**config.mk**
```make
export PLATFORM = asap7
export DESIGN_NAME = rpn_stack_driver_flat
export DESIGN_NICKNAME = d
export VERILOG_FILES = /design/src/rtl/rpn_stack_driver_if.sv /design/src/rtl/rpn_stack_driver.sv /design/src/flat_wrapper.sv
export SDC_FILE = /design/constraint.sdc
export NUM_CORES = 1
export LEC_CHECK = 0
export ABC_AREA = 0
export BUFFER_PORTS_ARGS = -buffer_cell BUFx2_ASAP7_75t_R
export CAP_MARGIN = 20
export CORE_ASPECT_RATIO = 0.9
export CORE_MARGIN = 2
export CORE_UTILIZATION = 35
export CORNER = TC
export CTS_CLUSTER_SIZE = 10
export DETAILED_ROUTE_END_ITERATION = 16
export GPL_ROUTABILITY_DRIVEN = 1
export PLACE_DENSITY = 0.65
export SYNTH_ARGS = -nofsm -noshare
export SYNTH_HDL_FRONTEND = slang
export SYNTH_SLANG_ARGS = --single-unit
```
**constraint.sdc**
```tcl
# times in ps, capacitances in fF
create_clock -name clk -period 312 [get_ports clk]
set_input_delay 62.4 -clock clk [delete_from_list [all_inputs] [get_ports clk]]
set_output_delay 62.4 -clock clk [all_outputs]
set_load 2 [all_outputs]
```
**src/rtl/rpn_stack_driver_if.sv**
```systemverilog
// rpn_stack_driver_if
//   Bundles the three channels around the RPN driver:
//   - token stream in (valid/ready)
//   - opcode/data out to the stack datapath, with its result/status back
//   - result out (valid/ready)
//   Modports:
//   - master: the driver's view
//   - slave: the view of the environment (token source, stack and result consumer)
//   Parameter DATA_WIDTH: operand/result width.
interface rpn_stack_driver_if #(parameter int DATA_WIDTH = 16);
   logic                  tok_valid;
   logic                  tok_ready;
   logic                  tok_is_op;
   logic [DATA_WIDTH-1:0] tok_data;
   logic                  tok_last;
   logic [2:0]            stk_opcode;
   logic [DATA_WIDTH-1:0] stk_data_in;
   logic [DATA_WIDTH-1:0] stk_data_out;
   logic                  stk_overflow;
   logic                  stk_full;
   logic                  stk_empty;
   logic                  res_valid;
   logic                  res_ready;
   logic [DATA_WIDTH-1:0] res_data;
   logic                  res_ovf;
   logic [1:0]            res_err;

   modport master (
      input  tok_valid, tok_is_op, tok_data, tok_last,
      output tok_ready,
      output stk_opcode, stk_data_in,
      input  stk_data_out, stk_overflow, stk_full, stk_empty,
      output res_valid, res_data, res_ovf, res_err,
      input  res_ready
   );

   modport slave (
      output tok_valid, tok_is_op, tok_data, tok_last,
      input  tok_ready,
      input  stk_opcode, stk_data_in,
      output stk_data_out, stk_overflow, stk_full, stk_empty,
      input  res_valid, res_data, res_ovf, res_err,
      output res_ready
   );
endinterface

```
**src/rtl/rpn_stack_driver.sv**
```systemverilog
// rpn_stack_driver
//   Initiator for a stack ALU. It takes RPN tokens and issues PUSH/ADD/MUL/POP
//   opcodes to the stack. It tracks the stack depth and returns one result per
//   expression.
//
//   Error checks run before an opcode is issued, so the offending opcode never
//   reaches the stack:
//   - UNDERFLOW: operator with fewer than 2 entries on the stack
//   - FULL: operand with the stack already full
//   - MALFORMED: expression ends with depth != 1, or the stack's full/empty
//     flags disagree with the depth counter
//
//   Ports:
//   - clk, rst: clock and synchronous active-high reset
//   - bus (master modport):
//     - tok_*: token stream in
//     - stk_*: opcode/data out, stack result/flags in
//     - res_*: result out, held until res_ready
//
//   Optional macro RPN_ERR_FLUSH_EN: on an error, pop the stack empty
//   (FLUSH state) before reporting. Without it, the stack is left as-is and
//   rst is needed to recover.
module rpn_stack_driver #(
   parameter int DATA_WIDTH  = 16,
   parameter int STACK_DEPTH = 16
) (
   input logic               clk,
   input logic               rst,
   rpn_stack_driver_if.master bus
);
   localparam int DW = $clog2(STACK_DEPTH + 1);
   localparam logic [DW-1:0] DEPTH_MAX = DW'(STACK_DEPTH);
   localparam logic [DW-1:0] DEPTH_ONE = DW'(1);
   localparam logic [DW-1:0] DEPTH_TWO = DW'(2);

   localparam logic [2:0] OP_NOP  = 3'b000;
   localparam logic [2:0] OP_ADD  = 3'b100;
   localparam logic [2:0] OP_MUL  = 3'b101;
   localparam logic [2:0] OP_PUSH = 3'b110;
   localparam logic [2:0] OP_POP  = 3'b111;

   localparam logic [1:0] ERR_OK        = 2'b00;
   localparam logic [1:0] ERR_UNDERFLOW = 2'b01;
   localparam logic [1:0] ERR_FULL      = 2'b10;
   localparam logic [1:0] ERR_MALFORMED = 2'b11;

   typedef enum logic [2:0] {
      ACCEPT, ISSUE, SAMPLE, POP, POPWAIT, REPORT, FLUSH
   } state_t;

   state_t                state, state_nxt, fail_state;
   logic [DW-1:0]         depth;
   logic                  op_q, last_q;
   logic [2:0]            opcode, op_nxt;
   logic [DATA_WIDTH-1:0] din, din_nxt;
   logic [DATA_WIDTH-1:0] res_data;
   logic                  res_ovf;
   logic [1:0]            res_err, err_code;
   logic                  err_set;
   logic                  tok_ready, tok_fire, flags_bad;

   assign tok_ready = (state == ACCEPT) && !rst;
   assign tok_fire  = bus.tok_valid && tok_ready;

   // Stack flags are only trusted as a cross-check against our own counter.
   assign flags_bad = (bus.stk_full && depth < DEPTH_MAX) ||
                      (bus.stk_empty && depth != '0);

`ifdef RPN_ERR_FLUSH_EN
   assign fail_state = (depth != '0) ? FLUSH : REPORT;
`else
   assign fail_state = REPORT;
`endif

   always_ff @(posedge clk) begin
      if (rst) state <= ACCEPT;
      else     state <= state_nxt;
   end

   always_comb begin
      state_nxt = state;
      err_set   = 1'b0;
      err_code  = ERR_OK;
      op_nxt    = OP_NOP;
      din_nxt   = '0;
      case (state)
         ACCEPT: if (tok_fire) begin
            if (!bus.tok_is_op && depth == DEPTH_MAX) begin
               err_set   = 1'b1;
               err_code  = ERR_FULL;
               state_nxt = fail_state;
            end else if (bus.tok_is_op && depth < DEPTH_TWO) begin
               err_set   = 1'b1;
               err_code  = ERR_UNDERFLOW;
               state_nxt = fail_state;
            end else begin
               state_nxt = ISSUE;
            end
         end
         ISSUE:   state_nxt = SAMPLE;
         SAMPLE: begin
            if (flags_bad || (last_q && depth != DEPTH_ONE)) begin
               err_set   = 1'b1;
               err_code  = ERR_MALFORMED;
               state_nxt = fail_state;
            end else if (last_q) begin
               state_nxt = POP;
            end else begin
               state_nxt = ACCEPT;
            end
         end
         POP:     state_nxt = POPWAIT;
         POPWAIT: state_nxt = REPORT;
         REPORT:  if (bus.res_ready) state_nxt = ACCEPT;
         // The POP issued in this cycle empties the last entry.
         FLUSH:   if (depth <= DEPTH_ONE) state_nxt = REPORT;
         default: state_nxt = ACCEPT;
      endcase

      // Opcode is computed from the next state so the stack sees a registered
      // opcode for exactly the ISSUE/POP/FLUSH cycles.
      if (state_nxt == ISSUE) begin
         if (bus.tok_is_op) op_nxt = bus.tok_data[0] ? OP_MUL : OP_ADD;
         else begin
            op_nxt  = OP_PUSH;
            din_nxt = bus.tok_data;
         end
      end else if (state_nxt == POP || state_nxt == FLUSH) begin
         op_nxt = OP_POP;
      end
   end

   always_ff @(posedge clk) begin
      if (rst) begin
         depth    <= '0;
         op_q     <= 1'b0;
         last_q   <= 1'b0;
         opcode   <= OP_NOP;
         din      <= '0;
         res_data <= '0;
         res_ovf  <= 1'b0;
         res_err  <= ERR_OK;
      end else begin
         opcode <= op_nxt;
         din    <= din_nxt;
         if (tok_fire) begin
            op_q   <= bus.tok_is_op;
            last_q <= bus.tok_last;
         end
         case (state)
            ISSUE:   depth <= op_q ? depth - DEPTH_ONE : depth + DEPTH_ONE;
            SAMPLE:  if (op_q) res_ovf <= res_ovf | bus.stk_overflow;
            POP:     depth <= '0;
            POPWAIT: res_data <= bus.stk_data_out;
            FLUSH:   if (depth != '0) depth <= depth - DEPTH_ONE;
            REPORT:  if (bus.res_ready) begin
               res_data <= '0;
               res_ovf  <= 1'b0;
               res_err  <= ERR_OK;
            end
            default: ;
         endcase
         if (err_set) res_err <= err_code;
      end
   end

   assign bus.tok_ready   = tok_ready;
   assign bus.stk_opcode  = opcode;
   assign bus.stk_data_in = din;
   assign bus.res_valid   = (state == REPORT);
   assign bus.res_data    = res_data;
   assign bus.res_ovf     = res_ovf;
   assign bus.res_err     = res_err;
endmodule
```
**src/flat_wrapper.sv**
```systemverilog
// flat-port wrapper written by rule: the top's interface ports become plain ports
module rpn_stack_driver_flat 
#(
   parameter int DATA_WIDTH  = 16,
   parameter int STACK_DEPTH = 16
)
  (clk, rst, bus_tok_valid, bus_tok_is_op, bus_tok_data, bus_tok_last, bus_tok_ready, bus_stk_opcode, bus_stk_data_in, bus_stk_data_out, bus_stk_overflow, bus_stk_full, bus_stk_empty, bus_res_valid, bus_res_data, bus_res_ovf, bus_res_err, bus_res_ready);
  rpn_stack_driver_if #(.DATA_WIDTH(DATA_WIDTH)) bus_i ();
  input logic clk;
  input logic rst;
  input wire logic [$bits(bus_i.tok_valid)-1:0] bus_tok_valid;
  input wire logic [$bits(bus_i.tok_is_op)-1:0] bus_tok_is_op;
  input wire logic [$bits(bus_i.tok_data)-1:0] bus_tok_data;
  input wire logic [$bits(bus_i.tok_last)-1:0] bus_tok_last;
  output wire logic [$bits(bus_i.tok_ready)-1:0] bus_tok_ready;
  output wire logic [$bits(bus_i.stk_opcode)-1:0] bus_stk_opcode;
  output wire logic [$bits(bus_i.stk_data_in)-1:0] bus_stk_data_in;
  input wire logic [$bits(bus_i.stk_data_out)-1:0] bus_stk_data_out;
  input wire logic [$bits(bus_i.stk_overflow)-1:0] bus_stk_overflow;
  input wire logic [$bits(bus_i.stk_full)-1:0] bus_stk_full;
  input wire logic [$bits(bus_i.stk_empty)-1:0] bus_stk_empty;
  output wire logic [$bits(bus_i.res_valid)-1:0] bus_res_valid;
  output wire logic [$bits(bus_i.res_data)-1:0] bus_res_data;
  output wire logic [$bits(bus_i.res_ovf)-1:0] bus_res_ovf;
  output wire logic [$bits(bus_i.res_err)-1:0] bus_res_err;
  input wire logic [$bits(bus_i.res_ready)-1:0] bus_res_ready;
  assign bus_i.tok_valid = bus_tok_valid;
  assign bus_i.tok_is_op = bus_tok_is_op;
  assign bus_i.tok_data = bus_tok_data;
  assign bus_i.tok_last = bus_tok_last;
  assign bus_tok_ready = bus_i.tok_ready;
  assign bus_stk_opcode = bus_i.stk_opcode;
  assign bus_stk_data_in = bus_i.stk_data_in;
  assign bus_i.stk_data_out = bus_stk_data_out;
  assign bus_i.stk_overflow = bus_stk_overflow;
  assign bus_i.stk_full = bus_stk_full;
  assign bus_i.stk_empty = bus_stk_empty;
  assign bus_res_valid = bus_i.res_valid;
  assign bus_res_data = bus_i.res_data;
  assign bus_res_ovf = bus_i.res_ovf;
  assign bus_res_err = bus_i.res_err;
  assign bus_i.res_ready = bus_res_ready;
  rpn_stack_driver #(.DATA_WIDTH(DATA_WIDTH), .STACK_DEPTH(STACK_DEPTH)) u_core (.clk(clk), .rst(rst), .bus(bus_i));
endmodule
```
==> results.md, run 1 <==
* Status: complete, no violations
* CP arrival at ~240 ps
* Pleak at 38.9 nW
* Worst Setup SP: u_core.state[2]
* Clk sinks at 48
* Share of cells above drive strength 1 at 48.1%
* Vias/cell at roughly 6.0
* Inst Count DP at 403
* Fraction of registers with async set/reset at 0%
* Area Growth Syn to Fin at 24.1%
* Netlist cell types at 35
* Pin count of the biggest net entering global routing at 21
* Initial Utilization at a little over a third
* Sequential cell area at around 14 µm²
* TritonCTS Buffers at 5
* Critical path endpoint category: primary output
* GRT Overall Usage at 4.70%
* RSZ-0062 raised after global routing: no
* Tcrit/Tclk final at 97.0%
* Post-synthesis cell count at 262
* Synthesized cell area at 33.2 µm²
* Max-slew violation count at 0
* Min-delay src: bus_tok_data[15]
* Internal power at about 300 µW
* Clock Skew at between 5 and 6 ps
* First-pass GRT wire length at 1170 µm
* Final Hold Fails at 0
* Final net count at 385
* Synth area leaders: DFFHQNx1, AND2x2, INVx1, OA21x2, OA211x2
* GRT overflow at 0
* Pwr dens at 10,800 nW/µm²
* Peak supply drop at 0.00315 V
* Reg power frac at 48.5%
* Core Region at 90.9 µm²
* Sequential fraction of the synthesis area at between 40% and 50%
* Fin worst setup slack at 9.37 ps
* H-tree levels at 2
* Die width at 14.3 µm
* DIE HEIGHT at between 10 and 15 µm
* Share of the synthesized area in the top cell type at between 40% and 50%
* Clock buffer depth at 2
* Syn avg cell area at 0.127 µm²
* Startpoint types: flip-flop
* DP HPWL at roughly 600 µm
* Setup_tns at 0 ps
* Primary FF master, synth: DFFHQNx1
* Number of port buffers at 80
* Net Sw Frac at between 30% and 40%
* Antenna-violating nets left at 0
* # setup viols final at 0
* Max-cap check violation count at 0
* # fillers at about 440
* Routed WL per cell at roughly 1.8 µm
* CTS-repair resized insts at 0
* Vias at between 2,000 and 2,500
* Clock tree from TritonCTS: built
* Critical path class: flip-flop to primary output
* Starting DRT DRC Count at 35
* Number of global-route vias before repair at ~2,200
* CTS Hold Bufs at 0
* Switch Pwr at 149 µW
* Worst min path class: input port to flip-flop
* Slew @ Worst Pin at 67.8 ps
* Gpl congestion at 0.545
* Final wirelength at between 700 and 800 µm
* ANT cells at 0
* Footprint of the multi-input gates at 15.6 µm²
* Max_slew headroom at 78.8%
* Die area at ~190 µm²
* CP required at 250 ps
* Drt first pass iters at 3
* Combinational power share at 32.3%
* Flop and latch count out of synthesis at 48
* Clock slew at reported path FFs at around 49 ps
* Post-route insts no fill at 411
* Place WS at 30.1 ps
* Skew-Pair Late Insertion Delay at 59 ps
* Row Count at 33
* CTS root buf: BUFx2
* Post-CTS setup repair buffer count at 0
* I/O pin count at about 80
* Reg2reg start: u_core.depth[3]
* DRC viols at 0
* Post-Syn Nets at approximately 300
* Dominant cell type by area after synthesis: DFFHQNx1
* Tmin final at 303 ps
* Synth warn at 1
* Critical Path Fanout Max at 7
* Clk pwr share at 19.2%
* Maximum clock rate at roughly 3300 MHz
==> sequential cells by signal (all words and copies together) (netlist names) <==
| signal | flops |
|---|---|
| u_core.bus.res_data | 16 |
| u_core.bus.stk_data_in | 16 |
| u_core.bus.res_err | 2 |
| u_core.last_q | 1 |
| u_core.op_q | 1 |
| u_core.depth | 5 |
| u_core.bus.res_ovf | 1 |
| u_core.bus.stk_opcode | 3 |
| u_core.state | 3 |
==> stage by stage <==
step | util (%) | hold slack, ps | instance area [µm²] | power [mW]
after floorplan | - | 56.7 | 33.2 | 0.341
after global placement | 44.4 | 59.5 | 40.4 | 0.370
after detailed placement | 44.4 | 59.0 | 40.4 | 0.370
after CTS | 45.3 | 12.4 | 41.2 | 0.449
after global routing | 45.3 | 8.34 | 41.2 | 0.463
final | 45.3 | 13.5 | 41.2 | 0.447
==> power by group through the flow <==
stage	clock network (mW)	registers (mW)	logic (mW)
5_1_grt	0.0927	0.218	0.152
3_5_place_dp	0	0.226	0.144
2_1_floorplan	0	0.223	0.118
4_1_cts	0.0874	0.217	0.145
6_report	0.0857	0.217	0.144
3_3_place_gp	0	0.225	0.145
==> logic make-up (layout without fill, tap and decap cells) <==
group,count (synthesis),in the layout,synth area share (%)
compound gates,62,62,21.1
xor+xnor,4,4,1.98
buf+inv,65,148,10.8
flops,48,48,42.1
simple gates,83,83,24.0
==> metal layers <==
metal  vias up  wire, µm  track usage (%)
M6           0         0                0
M7           -         0                0
M2        1250       322             11.8
M4          47        90             2.28
M1        1016         -                -
M3         166       272             7.02
M5           0        56             2.28
==> worst max-delay path: stages (launching register included) <==
cell,delay (ps)
DFFHQNx1,87
BUFx3,34
AND4x1,35
BUFx2,25
==> cell usage after synthesis (4+ instances only) <==
cell type and count:
AND2x2 29, AND3x1 7, AND4x1 4, AO21x1 13, AO22x1 9, AOI21x1 4
BUFx2 5, BUFx3 4, DFFHQNx1 48, INVx1 50, NAND2x1 13, NOR2x1 12
OA211x2 12, OA21x2 15
==> layout by cell type (no fill, tap or decap), types with 2 or more instances in the layout <==
master | synthesis | final
INVx2 | 2 | 2
NAND2x1 | 13 | 13
AO21x1 | 13 | 13
DFFHQNx1 | 48 | 48
OA211x2 | 12 | 12
OAI21x1 | 3 | 3
INVx3 | 0 | 2
BUFx2 | 5 | 85
XNOR2x2 | 3 | 3
AOI21x1 | 4 | 4
NOR2x2 | 2 | 2
AND4x1 | 4 | 4
AO22x1 | 9 | 9
AND3x1 | 7 | 7
OR5x1 | 3 | 3
AND2x2 | 29 | 29
OR3x1 | 3 | 3
AOI211x1 | 2 | 2
NOR2x1 | 12 | 12
AO32x1 | 2 | 2
OR4x1 | 3 | 3
INVx1 | 50 | 50
BUFx3 | 4 | 8
OA21x2 | 15 | 15
==> layout make-up <==
| class | count | area share, % |
|---|---|---|
| flip-flops and latches | 48 | 33.9 |
| clock buffers | 5 | 0.884 |
| repair buffers | 88 | 15.8 |
| clock inverters | 3 | 1.13 |
| inverters | 52 | 5.59 |
| well taps | 66 | 4.67 |
| multi-input cells | 149 | 37.9 |
==> worst paths after layout <==
| check | end | depth (start not counted) | slack, ps |
|---|---|---|---|
| max | bus_tok_ready | 3 | 9 |
| min | u_core.bus.stk_data_in[15] | 2 | 13 |
| max reg2reg | u_core.bus.res_err[1] | 5 | 23 |
| min reg2reg | u_core.bus.res_ovf | 1 | 58 |
Power figures use the tool's default switching activity.
==> inputs of run 2 (changes only) <==
- PLACE_DENSITY: 0.65 -> 0.61
==> run 2 against run 1 <==
  * Count of clock-buffer cells in the layout increased by 3
  * Global-route usage about the same
  * Worst setup slack improved by 4.1 ps
  * Clock skew decreased by 0.35 ps
  * Utilization increased by 0.99 points
  * Via count decreased by 2.1%
  * Non-clock buffer count increased by 4
  * Hold slack improved by 2.9 ps
  * Critical endpoint unchanged
  * Largest cell class unchanged
  * Largest power group unchanged
==> results.md, run 2 (synthesized netlist as in run 1, its figures left out) <==
* Status: complete, no violations
* Clock slew at reported path FFs at 46 ps (-3 ps)
* Final wirelength at 749 µm (+0.94%)
* Wire length on M4 at 57 µm (-37%)
* Critical Path Fanout Max at 9 (+2)
* Switch Pwr at 146 µW (-1.9%)
* Worst Setup SP: u_core.state[1]
* DR WL M3 at 277 µm (+1.8%)
* Commonest non-fill, non-tap cell in the layout: BUFx2
* Net Sw Frac at 28.6% (-4.7 points)
* Final net count at 389 (+1.0%)
* Clock Skew at 5.52 ps (-0.350 ps)
* Critical path endpoint category: primary output
* Initial Utilization at 36.5% (unchanged)
* Starting DRT DRC Count at 84 (+140%)
* Tmin final at 299 ps (-4.11 ps)
* # setup viols final at 0 (unchanged)
* Core Region at 90.9 µm² (unchanged)
* RSZ-0062 raised after global routing: no
* Pin count of the biggest net entering global routing at 21 (unchanged)
* Number of global-route vias before repair at 2,210 (-0.27%)
* Crit path buffers/inverters at 2 (unchanged)
* Pwr dens at 12,100 nW/µm² (+12%)
* DP HPWL at 602 µm (+0.38%)
* GRT overflow at 0 (unchanged)
* First-pass GRT wire length at 1160 µm (-0.26%)
* H-tree levels at 2 (unchanged)
* Pleak at 41.0 nW (+5.3%)
* CP required at 250 ps (about the same)
* Row Count at 33 (unchanged)
* Die area at 189 µm² (unchanged)
* Crit path cell chain: BUFx3 > AND4x1 > BUFx2
* Slowest cell on crit path: DFFHQNx2
* Worst min path class: input port to flip-flop
* Family with the most delay on the worst path: flip-flops
* ANT cells at 0 (unchanged)
* TritonCTS Buffers at 5 (unchanged)
* Startpoint types: flip-flop
* Place WS at 32.6 ps (+2.54 ps)
* Share of cells above drive strength 1 at 49.3% (+1.2 points)
* CTS Hold Bufs at 0 (unchanged)
* Clk pwr share at 28.6% (+9.4 points)
* Vias at 2,428 (-2.1%)
* Maximum clock rate at 3350 MHz (+1.4%)
* GRT Overall Usage at 4.68% (-0.021 points)
* Fin worst setup slack at 13.5 ps (+4.11 ps)
* Peak supply drop at 0.00375 V (+19%)
* CP arrival at 236 ps (-4 ps)
* Final Hold Fails at 0 (unchanged)
* Clock tree from TritonCTS: built
* Max_slew headroom at 78.5% (-0.31 points)
* Reg power frac at 42.3% (-6.2 points)
* Slew @ Worst Pin at 68.7 ps (+0.982 ps)
* Routed WL per cell at 1.80 µm (about the same)
* Reg2reg start: u_core.depth[4]
* Max-cap check violation count at 0 (unchanged)
* Commonest non-fill, non-tap cells in the layout: BUFx2, INVx1, DFFHQNx1
* Combinational power share at 29.1% (-3.2 points)
* Die width at 14.3 µm (unchanged)
* Critical path class: flip-flop to primary output
* Tcrit/Tclk final at 95.7% (-1.3 points)
* I/O pin count at 81 (unchanged)
* Reg2reg setup slack at 26 ps (+2 ps)
* Number of port buffers at 80 (unchanged)
* Clk sinks at 48 (unchanged)
* Gpl congestion at 0.556 (+1.9%)
* Antenna-violating nets left at 0 (unchanged)
* M2 Wirelength at 353 µm (+9.6%)
* DIE HEIGHT at 13.2 µm (unchanged)
* Max-slew violation count at 0 (unchanged)
* Drt first pass iters at 3 (unchanged)
* Critical R2R Capture: u_core.bus.res_err[0]
* Skew-Pair Late Insertion Delay at 57 ps (-2 ps)
* Vias/cell at 5.85 (-3.0%)
* Clock buffer depth at 2 (unchanged)
* Worst reg2reg path depth at 5 (unchanged)
* DRC viols at 0 (unchanged)
* Internal power at 365 µW (+22%)
* Area Growth Syn to Fin at 26.9%
* Slowest Stage Delay on Critical Path at 83 ps (-3 ps)
* Min-delay src: bus_tok_data[4]
* Setup_tns at 0 ps (unchanged)
* # fillers at 465 (+4.7%)
* CTS root buf: BUFx2
* WP depth at 3 (unchanged)
* Critical Path Sink: bus_tok_ready
-- run 2: final cells by class --
| class | instances | area, µm² | share of cell area (%) |
|---|---|---|---|
| Multi-Input combinational cell | 149 | 15.6 | 37.1 |
| Sequential cell | 48 | 14.0 | 33.3 |
| Timing Repair Buffer | 92 | 6.88 | 16.3 |
| Inverter | 52 | 2.30 | 5.47 |
| Tap cell | 66 | 1.92 | 4.57 |
| Clock buffer | 8 | 1.36 | 3.22 |
-- run 2: power by group through the flow --
stage | combinational [mW] | clock (mW) | sequential [mW]
finish | 0.149 | 0.146 | 0.216
global route | 0.157 | 0.153 | 0.217
CTS | 0.146 | 0.148 | 0.217
detailed placement | 0.146 | 0 | 0.226
global placement | 0.146 | 0 | 0.226
floorplan | 0.118 | 0 | 0.223
-- run 2: worst reg2reg max path, delay by kind of cell (launching register included) --
| kind | cells | stage delay (ps) |
|---|---|---|
| AO/OA/AOI/OAI | 2 | 87 |
| flip-flops | 1 | 80 |
| AND/OR/NAND/NOR | 3 | 107 |
-- run 2: worst min path at each step --
stage                     slack [ps]                   endpoint  cells after the start
after floorplan                   57         u_core.bus.res_ovf                      1
after global placement            59         u_core.bus.res_ovf                      1
after detailed placement          59         u_core.bus.res_ovf                      1
after CTS                         14  u_core.bus.stk_data_in[3]                      2
after global routing              11  u_core.bus.stk_data_in[4]                      2
final                             16  u_core.bus.stk_data_in[4]                      2
-- run 2: per-stage QoR --
stage / hold WS [ps] / instances / area [µm²] / power, mW / utilization [%]
after floorplan: 56.7 / 262 / 33.2 / 0.341 / -
after global placement: 59.2 / 405 / 40.6 / 0.372 / 44.6
after detailed placement: 59.5 / 405 / 40.6 / 0.372 / 44.6
after CTS: 13.8 / 413 / 41.9 / 0.512 / 46.1
after global routing: 11.4 / 415 / 42.1 / 0.527 / 46.3
final: 16.4 / 415 / 42.1 / 0.511 / 46.3
-- run 2: layer usage --
layer	vias up	part of all wire (%)	global-route usage, %
M1	1024	-	-
M2	1209	47	11.8
M3	150	37	7.08
M4	45	7.6	1.63
M5	0	8.0	2.66
M6	0	0	0
M7	-	0	0
-- run 2: what timing repair did --
| action | in CTS | in global routing |
|---|---|---|
| setup endpoints to repair | 1 | 2 |
| gates resized for setup | 1 | 1 |
| setup buffers | 0 | 2 |
